[config.mk]
export PLATFORM = ihp-sg13g2
export DESIGN_NAME = channel_cgra_data_32_1_1_latency_1
export DESIGN_NICKNAME = d
export VERILOG_FILES = /design/src/rtl/cgra_pkg.sv /design/src/rtl/normal_queue_2.sv /design/src/rtl/channel_cgra_data_32_1_1_latency_1.sv
export SDC_FILE = /design/constraint.sdc
export NUM_CORES = 1
export LEC_CHECK = 0
export BUFFER_PORTS_ARGS = -buffer_cell sg13g2_buf_2
export CORE_ASPECT_RATIO = 0.6
export CORE_MARGIN = 20
export CORE_UTILIZATION = 59
export CTS_CLUSTER_DIAMETER = 150
export DETAILED_ROUTE_END_ITERATION = 6
export PLACE_DENSITY = 0.93
export RECOVER_POWER = 50
export SLEW_MARGIN = 25
export SYNTH_ARGS = -nofsm -noshare
export SYNTH_HDL_FRONTEND = slang
export SYNTH_SLANG_ARGS = --single-unit
export TNS_END_PERCENT = 1
[constraint.sdc]
create_clock -name clk -period 5.2 [get_ports clk]
set_input_delay 0 -clock clk [delete_from_list [all_inputs] [get_ports clk]]
set_output_delay 0 -clock clk [all_outputs]
set_load 0.02 [all_outputs]
[src/rtl/cgra_pkg.sv]
// Shared CGRA types: data tokens, predicate tokens and tile configuration words.
package cgra_pkg;

    localparam int DATA_W = 34;

    // Channel token: 32-bit payload plus the predicate and bypass flags.
    typedef struct packed {
        logic [31:0] payload;
        logic        predicate;
        logic        bypass;
    } CGRAData_32_1_1;

    // Predicate-only token.
    typedef struct packed {
        logic payload;
        logic predicate;
    } CGRAData_1_1;

    // Tile configuration word: 6-bit opcode, predicate flag, 4 FU input selects,
    // 6 crossbar output routes and 8 routing-predicate enables.
    typedef struct packed {
        logic [5:0]      ctrl;
        logic            predicate;
        logic [3:0][2:0] fu_in;
        logic [5:0][2:0] outport;
        logic [7:0]      routing_predicate_in;
    } CGRAConfig_6_4_6_8;

endpackage

[src/rtl/normal_queue_2.sv]
// Two-entry registered FIFO with en/rdy on both sides and an occupancy output.
// No bypass: a token is visible at the head one cycle after it is written.
module normal_queue_2
    import cgra_pkg::*;
(
    input  logic              clk,
    input  logic              rst,
    input  logic              i_enq_en,
    input  logic [DATA_W-1:0] i_enq_msg,
    output logic              o_enq_rdy,
    output logic              o_deq_en,
    input  logic              i_deq_rdy,
    output logic [DATA_W-1:0] o_deq_msg,
    output logic [1:0]        o_count
);

    logic [DATA_W-1:0] r_entry [2];
    logic              r_head;
    logic              r_tail;
    logic [1:0]        r_count;

    logic              w_enq;
    logic              w_deq;
    logic [1:0]        w_count_next;

    // Handshake decode; readiness depends only on stored occupancy.
    always_comb begin
        o_enq_rdy    = (r_count < 2'd2);
        o_deq_en     = i_deq_rdy & (r_count != 2'd0);
        w_enq        = i_enq_en & o_enq_rdy;
        w_deq        = o_deq_en;
        w_count_next = r_count + {1'b0, w_enq} - {1'b0, w_deq};
        o_deq_msg    = r_entry[r_head];
        o_count      = r_count;
    end

    // Storage, pointer and occupancy update; an enqueue while full is dropped.
    always_ff @(posedge clk or posedge rst) begin
        if (rst) begin
            r_entry[0] <= '0;
            r_entry[1] <= '0;
            r_head     <= 1'b0;
            r_tail     <= 1'b0;
            r_count    <= 2'd0;
        end else begin
            if (w_enq) begin
                r_entry[r_tail] <= i_enq_msg;
                r_tail          <= ~r_tail;
            end
            if (w_deq) begin
                r_head <= ~r_head;
            end
            r_count <= w_count_next;
        end
    end

endmodule

[src/rtl/channel_cgra_data_32_1_1_latency_1.sv]
// Single-hop CGRA channel: one-cycle registered hop built on a 2-entry FIFO.
// Handshake outputs and the data bus are forced low while reset is held.
module channel_cgra_data_32_1_1_latency_1
    import cgra_pkg::*;
(
    input  logic              clk,
    input  logic              reset,
    input  logic              recv__en,
    input  logic [DATA_W-1:0] recv__msg,
    output logic              recv__rdy,
    output logic              send__en,
    output logic [DATA_W-1:0] send__msg,
    input  logic              send__rdy,
    output logic [1:0]        count
);

    logic              w_enq_rdy;
    logic              w_deq_en;
    logic [DATA_W-1:0] w_deq_msg;
    logic [1:0]        w_count;

    normal_queue_2 u_queue (
        .clk       (clk),
        .rst       (reset),
        .i_enq_en  (recv__en),
        .i_enq_msg (recv__msg),
        .o_enq_rdy (w_enq_rdy),
        .o_deq_en  (w_deq_en),
        .i_deq_rdy (send__rdy),
        .o_deq_msg (w_deq_msg),
        .o_count   (w_count)
    );

    // Reset gating of the externally visible handshake and data.
    always_comb begin
        recv__rdy = w_enq_rdy & ~reset;
        send__en  = w_deq_en & ~reset;
        send__msg = reset ? '0 : w_deq_msg;
        count     = w_count;
    end

endmodule

After elaboration in Yosys (flattened, before gate mapping)

Index checks and enable logic that the tools add are counted.

Register bits: 72
Output and inout bits: 38
Logic and storage cells: 29

Bitwise logic cells: 9
$lt $le $gt $ge: 4
Reductions and logical operators: 2
Add/subtract/negate cells: 2
Muxes and demuxes: 7

Operator list:

| cell                                                                 | count |
|---|---|
| 34-bit two-way mux                                                   | 5 |
| 68-bit bitwise mux                                                   | 1 |
| 34-bit demux with 1-bit select                                       | 1 |
| 1-bit bitwise AND                                                    | 4 |
| 2-bit >= comparator, second input constant                           | 2 |
| 1-bit NOT with 2-bit output                                          | 2 |
| 1-bit NOT                                                            | 3 |
| 2-bit by 1-bit adder with 2-bit output                               | 1 |
| 2-bit by 1-bit < comparator with 1-bit output, second input constant | 1 |
| 2-bit < comparator, second input constant                            | 1 |
| 2-bit nonzero test                                                   | 1 |
| 2-bit by 1-bit subtractor with 2-bit output                          | 1 |
| 1-bit logical AND                                                    | 1 |

Logic depth before layout (Yosys ltp)

Gate-level depths: netlist of run 1.

Depth after elaboration: 6
Mapped depth: 5
Depth with buffers taken out: 3

Hierarchy

A second synthesis of run 1 with hierarchy kept.

Cells, all modules: 244
Area, all modules: 6535.5 sq um

By module, submodules not included:

| module                             | cells each | times used | seq. area each (sq um) | area each (sq um) |
|---|---|---|---|---|
| normal_queue_2                     | 204        | 1          | 3527.2                 | 5918.6 |
| channel_cgra_data_32_1_1_latency_1 | 40         | 1          | 0.0                    | 616.9 |

Worst setup path before layout of run 1

No wires, ideal clock.

Path kind: reg2reg
Start: reg u_queue.r_count[1], in the netlist u_queue.o_count[1]
End: reg u_queue.r_entry[34] in the netlist's numbering
Arrival time: 775 ps
Slack: 4303 ps
Setup time: 122 ps
Stages on the path, launching flop included: 6
Period minus slack after synthesis: 897 ps
Cells stage by stage: dfrbpq_1 > nand2b_2 > nor2_2 > buf_8 > buf_16 > mux2_1

Cells in the longest elaborated chain, start to end: 2

RTL lines:

| element                       | line                 | source |
|---|---|---|
| start, declared               | normal_queue_2.sv:20 | `logic [1:0] r_count;` |
| start signal, assigned        | normal_queue_2.sv:53 | `r_count <= w_count_next;` |
| 2-bit < comparator            | normal_queue_2.sv:28 | `o_enq_rdy = (r_count < 2'd2);` |
| 1-bit bitwise AND             | normal_queue_2.sv:30 | `w_enq = i_enq_en & o_enq_rdy;` |
| end signal, assigned by index | normal_queue_2.sv:47 | `r_entry[r_tail] <= i_enq_msg;` |
| end, declared                 | normal_queue_2.sv:17 | `logic [DATA_W-1:0] r_entry [2];` |

No other way between the ends.
A chain may end at the register's enable or synchronous reset.

Final worst setup path of run 1

Start: reg u_queue.r_count[1], in the netlist u_queue.o_count[1]
End: reg u_queue.r_entry[42] in the netlist's numbering

Same word-level chain as after synthesis.

==> flow_summary.rst, run 1 <==
.. list-table::
   :header-rows: 1

   * - Metric
     - Value
   * - Power spent charging and discharging nets
     - 0.572 mW
   * - Die Span Y
     - 119 um
   * - Critical path startpoint category
     - flop
   * - Dominant register cell in the synthesized netlist
     - sg13g2_dfrbpq_1
   * - H-tree depth
     - 4
   * - Required @ worst endpoint
     - 5410 ps
   * - Die ar.
     - just over 20,000 um^2
   * - Seq/Total Area, Yosys
     - 0.575
   * - Clk sink count
     - ~70
   * - Max-slew violation count
     - 0
   * - Power share of the clock group
     - 0.167
   * - Final hold violations
     - 0
   * - Area of the mapped netlist
     - 6140 um^2
   * - Total power density per cell area
     - roughly 300 nW/um^2
   * - CTS tree
     - done
   * - Commonest cells after routing, fill and taps aside
     - sg13g2_dfrbpq_1, sg13g2_mux2_1, sg13g2_buf_2
   * - Worst skew pair latency
     - approximately 330 ps
   * - Placeable core region
     - 9910 um^2
   * - Launch point of the worst hold path
     - recv__msg[22]
   * - Die Wd
     - 172 um
   * - Placement-stage cell area
     - 6730 um^2
   * - Dpl ws
     - approximately 3700 ps
   * - DR vias/cell
     - 5.81
   * - Setup-failing EPs final
     - 0
   * - Portion of synthesized cell area occupied by the leading cell type
     - 0.575
   * - Number of top-level design ports
     - 76
   * - Startpoint of the worst-slack reg-to-reg timing path
     - u_queue.o_count[1]
   * - Root buffer selected by CTS
     - sg13g2_buf_4
   * - CTS Buf Count
     - 17
   * - Number of max-fanout violations in the final report
     - 1
   * - Comb pwr share
     - 0.298
   * - Slew Limit Headroom
     - 0.885
   * - Unrepaired setup endpoints after global routing
     - false
   * - Setup Crit Path Kind
     - reg2reg
   * - Avg Synthesized Cell Area
     - 22.0 um^2
   * - Share of the cycle needed by the critical path after routing
     - 0.308
   * - Total power of the final layout
     - between 2 and 2.5 mW
   * - Worst reg2reg path endpoint
     - u_queue.r_entry[42]
   * - Largest buffer count on any clock path
     - 2
   * - #FFs+latches synth
     - around 70
   * - Synthesized Nets
     - approximately 320
   * - Arr. time, crit path
     - 1810 ps
   * - Leak
     - a little over 200 nW
   * - Site Rows
     - 20
   * - Number of fillers in the final layout
     - roughly 360
   * - Min-Delay Path Class
     - in2reg
   * - Well tap count
     - 0
   * - CP Max Fanout
     - 7
   * - Final cell utilization of the core
     - 0.782
   * - Final critical-path setup slack
     - about 3600 ps
   * - Least-Margin Pin Slew
     - 290 ps
   * - Reg-to-reg slack, setup
     - 3600 ps
   * - Number of cell instances on the worst register-to-register path
     - 6
   * - Footprint of the flip-flops and latches
     - 3530 um^2
   * - Via count of the first global-routing pass
     - approximately 2,700
   * - Ant. Diodes
     - 0
   * - GRT Util Overall
     - 0.0835
   * - Global route total overflow
     - 0
   * - Final Wtd Congestion
     - 0.543
   * - Yosys top cell by area
     - sg13g2_dfrbpq_1
   * - Layout cell share with drive strength beyond 1
     - 0.195
   * - Switching share of power
     - 0.247
   * - First-pass GRT wire length
     - 18,800 um
   * - Cells resized by post-CTS repair
     - 0
   * - Clk slew on worst S/H paths
     - 30 ps
   * - Min Clock Period, post-route
     - about 1600 ps
   * - Starting density of the core
     - 0.619
   * - Run status
     - finished with violations
   * - Final wirelength
     - 12,100 um
   * - Endpoint with the worst hold slack
     - u_queue.r_entry[56]
   * - Most common cell after layout, fill and taps aside
     - sg13g2_dfrbpq_1
   * - Yosys Warn Count
     - 1
   * - Area Growth Syn to Fin
     - 26.3%
   * - Maximum operating frequency
     - 625 MHz
   * - Violated checks
     - max-fanout violations
   * - Final standard cell area without fillers
     - 7750 um^2
   * - Cell types with the largest area share after synthesis
     - sg13g2_dfrbpq_1, sg13g2_mux2_1, sg13g2_nand2b_1
   * - Count of unique library cells instantiated by Yosys
     - 19
   * - Worst ir drop on vdd
     - 5260 uV
   * - Detailed router's first-iteration violation count
     - 139
   * - Antenna-violating nets left
     - 0
   * - Worst Skew
     - 3.35 ps
   * - HPWL reported at the end of detailed placement
     - 8730 um
   * - Critical path capture point type
     - flop
   * - Maximum capacitance violations
     - 0
   * - Pin count of the biggest net entering global routing
     - 17
   * - Number of DRC violations after detailed routing
     - 0
   * - Drt first pass iters
     - 4
   * - Internal power
     - roughly 1.7 mW
   * - Final setup TNS
     - 0 ps
   * - Number of port buffers
     - between 70 and 80
   * - Final routed wire length divided by cell count
     - 28.2 um
   * - Net count reported at finish
     - 463
   * - Area used by multi-input combinational logic
     - 2250 um^2
   * - Hold Path Depth
     - 3
   * - Number of antenna violations at the first check in global routing
     - 0
   * - Total number of vias
     - between 2,000 and 3,000
   * - Register share of total power
     - 0.535
   * - Setup crit start
     - u_queue.o_count[1]
   * - Cells after Synth
     - around 280
## worst max-delay path, stage by stage, from the launching register on
cell	delay, ps
sg13g2_dfrbpq_1	210
sg13g2_nand2b_1	150
sg13g2_nor2_1	260
sg13g2_buf_1	250
sg13g2_buf_1	190
sg13g2_buf_1	210
sg13g2_mux2_1	200
## sequential cells by signal, summed over array words and instances, names as in the netlist
name	cells
u_queue.o_count	2
u_queue.r_tail	1
u_queue.r_head	1
u_queue.r_entry	68
## worst max-delay path by stage
stage,to
after floorplan,u_queue.o_count[0]
after global placement,u_queue.r_entry[43]
after detailed placement,u_queue.r_entry[42]
after CTS,send__msg[10]
after global routing,u_queue.r_entry[42]
final,u_queue.r_entry[42]
## cell usage after synthesis (2+ instances only)
master / n
sg13g2_nand2_1: 34
sg13g2_buf_8: 4
sg13g2_buf_16: 3
sg13g2_o21ai_1: 2
sg13g2_a21oi_1: 34
sg13g2_buf_2: 3
sg13g2_nor2_1: 2
sg13g2_buf_1: 9
sg13g2_mux2_1: 69
sg13g2_nand2b_1: 35
sg13g2_xnor2_1: 3
sg13g2_inv_1: 3
sg13g2_dfrbpq_1: 72
## stage by stage
step	hold WS, ps	cells
floorplan	111	279
global placement	197	369
detailed placement	198	369
CTS	1.90	430
global route	207	431
finish	227	431
## cells by family (layout without fill, tap and decap cells)
| kind of cell | count (synthesis) | after routing | share of synthesized area |
|---|---|---|---|
| flip-flops | 72 | 72 | 0.575 |
| XOR/XNOR | 3 | 3 | 0.00710 |
| AND/OR/NAND/NOR | 75 | 75 | 0.101 |
| buffers and inverters | 23 | 175 | 0.0577 |
| multiplexers | 69 | 69 | 0.204 |
| AO/OA/AOI/OAI | 37 | 37 | 0.0550 |
## per-layer routing
layer   global-route usage  up-vias  wire length [um]
Metal1                   -     1302                 -
Metal2               0.206     1168              6420
Metal3               0.136       33              5590
Metal4                   0        0               136
Metal5                   0        -                 0
## what timing repair did
item / CTS / global route
setup buffers: 0 / 0
endpoints found under the hold margin: 72 / 3
hold buffers: 36 / 1
## area by class of cell
| type | count | area share |
|---|---|---|
| Clock buffer | 17 | 0.0506 |
| Clock inverter | 8 | 0.00562 |
| Inverter | 3 | 0.00211 |
| Multi-Input combinational cell | 184 | 0.290 |
| Sequential cell | 72 | 0.455 |
| Timing Repair Buffer | 147 | 0.197 |
## power by group through the flow
| stage | registers, mW | clock network, mW | logic [mW] |
|---|---|---|---|
| 6_report | 1.24 | 0.386 | 0.689 |
| 3_3_place_gp | 1.23 | 0 | 0.642 |
| 5_1_grt | 1.26 | 0.411 | 0.747 |
| 2_1_floorplan | 1.21 | 0 | 0.536 |
| 4_1_cts | 1.24 | 0.388 | 0.688 |
| 3_5_place_dp | 1.24 | 0 | 0.665 |
(Power assumes the default switching activity.)
==> run 2: changes to the inputs <==
--- a/config.mk
+++ b/config.mk
@@ -8,10 +8,10 @@
 export BUFFER_PORTS_ARGS = -buffer_cell sg13g2_buf_2
 export CORE_ASPECT_RATIO = 0.6
 export CORE_MARGIN = 20
-export CORE_UTILIZATION = 59
+export CORE_UTILIZATION = 49
 export CTS_CLUSTER_DIAMETER = 150
 export DETAILED_ROUTE_END_ITERATION = 6
-export PLACE_DENSITY = 0.93
+export PLACE_DENSITY = 0.83
 export RECOVER_POWER = 50
 export SLEW_MARGIN = 25
 export SYNTH_ARGS = -nofsm -noshare
==> constraint.sdc (replaced) <==
create_clock -name clk -period 1.4 [get_ports clk]
set_input_delay 0 -clock clk [delete_from_list [all_inputs] [get_ports clk]]
set_output_delay 0 -clock clk [all_outputs]
set_load 0.02 [all_outputs]
==> run 2 against run 1 <==
Effect of this change:
- the run still ends with max-fanout violations unresolved
- die area increased by 14%
- design area grew 5.7%
- first-iteration DRC count shrank 58%
- highest routed layer unchanged
- critical path type is now reg2out
- register-to-register slack got worse by 3400 ps
- via count decreased by 0.56%
- sequential cell count stayed put
==> flow_summary.rst, run 2 (synthesized netlist as in run 1, its figures left out) <==
.. list-table::
   :header-rows: 1

   * - Metric
     - Value
   * - Critical path startpoint category
     - flop
   * - Antenna-violating nets left
     - 0 (unchanged)
   * - Die Wd
     - 184 um (+7.5%)
   * - CTS tree
     - done
   * - Largest buffer count on any clock path
     - 2 (unchanged)
   * - Well tap count
     - 0 (unchanged)
   * - Number of cell instances on the worst register-to-register path
     - 5 (-1)
   * - Number of antenna violations at the first check in global routing
     - 0 (unchanged)
   * - Max-slew violation count
     - 0 (unchanged)
   * - GRT busiest layer
     - Metal2
   * - Metal2 Usage GRT
     - 0.162 (-0.0440)
   * - Inst Count DP
     - 374 (+1.4%)
   * - Pin count of the biggest net entering global routing
     - 17 (unchanged)
   * - Footprint of the flip-flops and latches
     - 3530 um^2 (unchanged)
   * - CTS Buf Count
     - 17 (unchanged)
   * - Layout cell share with drive strength beyond 1
     - 0.216 (+0.0212)
   * - Die Span Y
     - 127 um (+6.5%)
   * - Most common cell after layout, fill and taps aside
     - sg13g2_buf_2
   * - HPWL reported at the end of detailed placement
     - 8830 um (+1.2%)
   * - Detailed router's first-iteration violation count
     - 58 (-58%)
   * - Startpoint of the worst-slack reg-to-reg timing path
     - u_queue.o_count[1]
   * - Maximum capacitance violations
     - 0 (unchanged)
   * - Crit-path cells
     - buf_1, buf_1, nand2b_1, a21oi_1, buf_2
   * - Leak
     - 317 nW (+54%)
   * - Number of flip-flops in the largest register
     - 68 (unchanged)
   * - Final Wtd Congestion
     - 0.536 (-1.4%)
   * - Filler-free cell count of the finished design
     - 435 (+0.93%)
   * - Final wirelength
     - 11,800 um (-3.1%)
   * - Clk sink count
     - 72 (unchanged)
   * - Global route total overflow
     - 0 (unchanged)
   * - Min Clock Period, post-route
     - 1210 ps
   * - Starting density of the core
     - 0.512 (-0.107)
   * - Worst Skew
     - 3.06 ps (-0.293 ps)
   * - DR vias/cell
     - 5.72 (-1.5%)
   * - Area Growth Syn to Fin
     - 33.5%
   * - Setup Crit Path Kind
     - reg2out
   * - Longest individual stage delay on the worst path
     - 280 ps (+20 ps)
   * - Worst reg2reg path endpoint
     - u_queue.r_entry[24]
   * - Final routed wire length divided by cell count
     - 27.0 um (-4.0%)
   * - Slew Limit Headroom
     - 0.902 (+0.0178)
   * - Number of fillers in the final layout
     - 513 (+41%)
   * - Unrepaired setup endpoints after global routing
     - false
   * - Number of max-fanout violations in the final report
     - 1 (unchanged)
   * - Placeable core region
     - 12,000 um^2 (+21%)
   * - Total power of the final layout
     - 9.60 mW (+320%)
   * - Violated checks
     - max-fanout violations
   * - Top register by number of flip-flops
     - u_queue.r_entry
   * - Site Rows
     - 22 (+10%)
   * - Metal3 usage
     - 0.122 (-0.0140)
   * - Dpl ws
     - 287 ps (-3450 ps)
   * - Final hold violations
     - 0 (unchanged)
   * - CP Max Fanout
     - 8 (+1)
   * - Total number of vias
     - 2,489 (-0.56%)
   * - Reg-to-reg slack, setup
     - 230 ps (-3370 ps)
   * - H-tree depth
     - 4 (unchanged)
   * - Run status
     - finished with violations
   * - Share of the cycle needed by the critical path after routing
     - 0.866
   * - Total power density per cell area
     - 1170 nW/um^2 (+290%)
   * - Net count reported at finish
     - 467 (+0.86%)
   * - Critical path capture point type
     - output pin
   * - Final setup TNS
     - 0 ps (unchanged)
   * - Die ar.
     - 23,400 um^2 (+14%)
   * - Slowest CP cell
     - sg13g2_dfrbpq_1
   * - Required @ worst endpoint
     - 1400 ps (-4010 ps)
   * - First-pass GRT wire length
     - 18,300 um (-2.9%)
   * - GRT Util Overall
     - 0.0700 (-0.0135)
   * - Cells resized by post-CTS repair
     - 0 (unchanged)
   * - Area used by multi-input combinational logic
     - 2250 um^2 (+0.16%)
   * - Metal4 Use GR
     - 0.000592 (+0.000592)
   * - Arr. time, crit path
     - 1210 ps (-600 ps)
   * - Worst ir drop on vdd
     - 13,900 uV (+160%)
   * - Worst skew pair latency
     - 290 ps (-40 ps)
   * - Least-Margin Pin Slew
     - 245 ps (-44.5 ps)
   * - Ant. Diodes
     - 0 (unchanged)
   * - Number of top-level design ports
     - 76 (unchanged)
   * - Dominant cell type by count on the critical path
     - sg13g2_buf_1
   * - Via count of the first global-routing pass
     - 2,740 (-0.33%)
   * - Commonest cells after routing, fill and taps aside
     - sg13g2_buf_2, sg13g2_dfrbpq_1, sg13g2_mux2_1
   * - Maximum operating frequency
     - 825 MHz
   * - Setup-failing EPs final
     - 0 (unchanged)
   * - Number of port buffers
     - 75 (unchanged)
   * - Clk slew on worst S/H paths
     - 30 ps (about the same)
   * - Root buffer selected by CTS
     - sg13g2_buf_8
   * - Number of DRC violations after detailed routing
     - 0 (unchanged)
   * - Final critical-path setup slack
     - 188 ps (-3410 ps)
   * - Min-Delay Path Class
     - in2async
   * - Drt first pass iters
     - 4 (unchanged)
-- run 2: changes by cell type in the layout (fill, tap and decap cells not counted), moves of 4 or more --
cell,change
sg13g2_buf_16,+16
sg13g2_buf_8,-12
sg13g2_buf_2,+6
sg13g2_buf_1,-4
-- run 2: per-stage QoR --
stage | cell area [um^2] | utilization | hold slack [ps]
after floorplan | 6140 | - | 111
after global placement | 6830 | 0.570 | 196
after detailed placement | 6830 | 0.570 | 202
after CTS | 8210 | 0.686 | 55.2
after global routing | 8190 | 0.684 | 255
final | 8190 | 0.684 | 213
-- run 2: metal layers --
layer	routed length, um	part of all wire	vias to the layer above
Metal5	0	0	-
Metal4	190	0.016	0
Metal3	5860	0.50	29
Metal2	5720	0.49	1148
Metal1	-	-	1312
-- run 2: cell type report --
| class | count | area share |
|---|---|---|
| clock buffers | 17 | 0.0915 |
| inverters | 3 | 0.00199 |
| flip-flops and latches | 72 | 0.431 |
| repair buffers | 151 | 0.196 |
| clock inverters | 8 | 0.00532 |
| multi-input cells | 184 | 0.275 |
-- run 2: repair_timing --
| action | 4_1_cts | 5_1_grt |
|---|---|---|
| endpoints found under the setup margin | 0 | 0 |
| endpoints found under the hold margin | 72 | 0 |
| setup buffers | 0 | 0 |
| hold buffers | 36 | 0 |
-- run 2: worst max path at each step --
stage / to / slack [ps] / from / depth (start not counted)
floorplan: u_queue.o_count[0] / 250 / reset / 3
global placement: u_queue.r_entry[53] / 350 / u_queue.o_count[1] / 5
detailed placement: u_queue.r_entry[58] / 290 / u_queue.o_count[1] / 5
CTS: send__msg[25] / 180 / u_queue.r_head / 5
global route: send__msg[23] / 80 / u_queue.r_head / 5
finish: send__msg[25] / 190 / u_queue.r_head / 5
-- run 2: critical path, delay by kind of cell (launching register included) --
kind            cells  cell delay [ps]
compound gates      1               70
buf+inv             3              470
flops               1              280
simple gates        1              100
-- run 2: power by group --
part / switching (mW) / internal (mW)
combinational: 1.13 / 1.46
clock: 0.689 / 1.72
sequential: 0.394 / 4.21
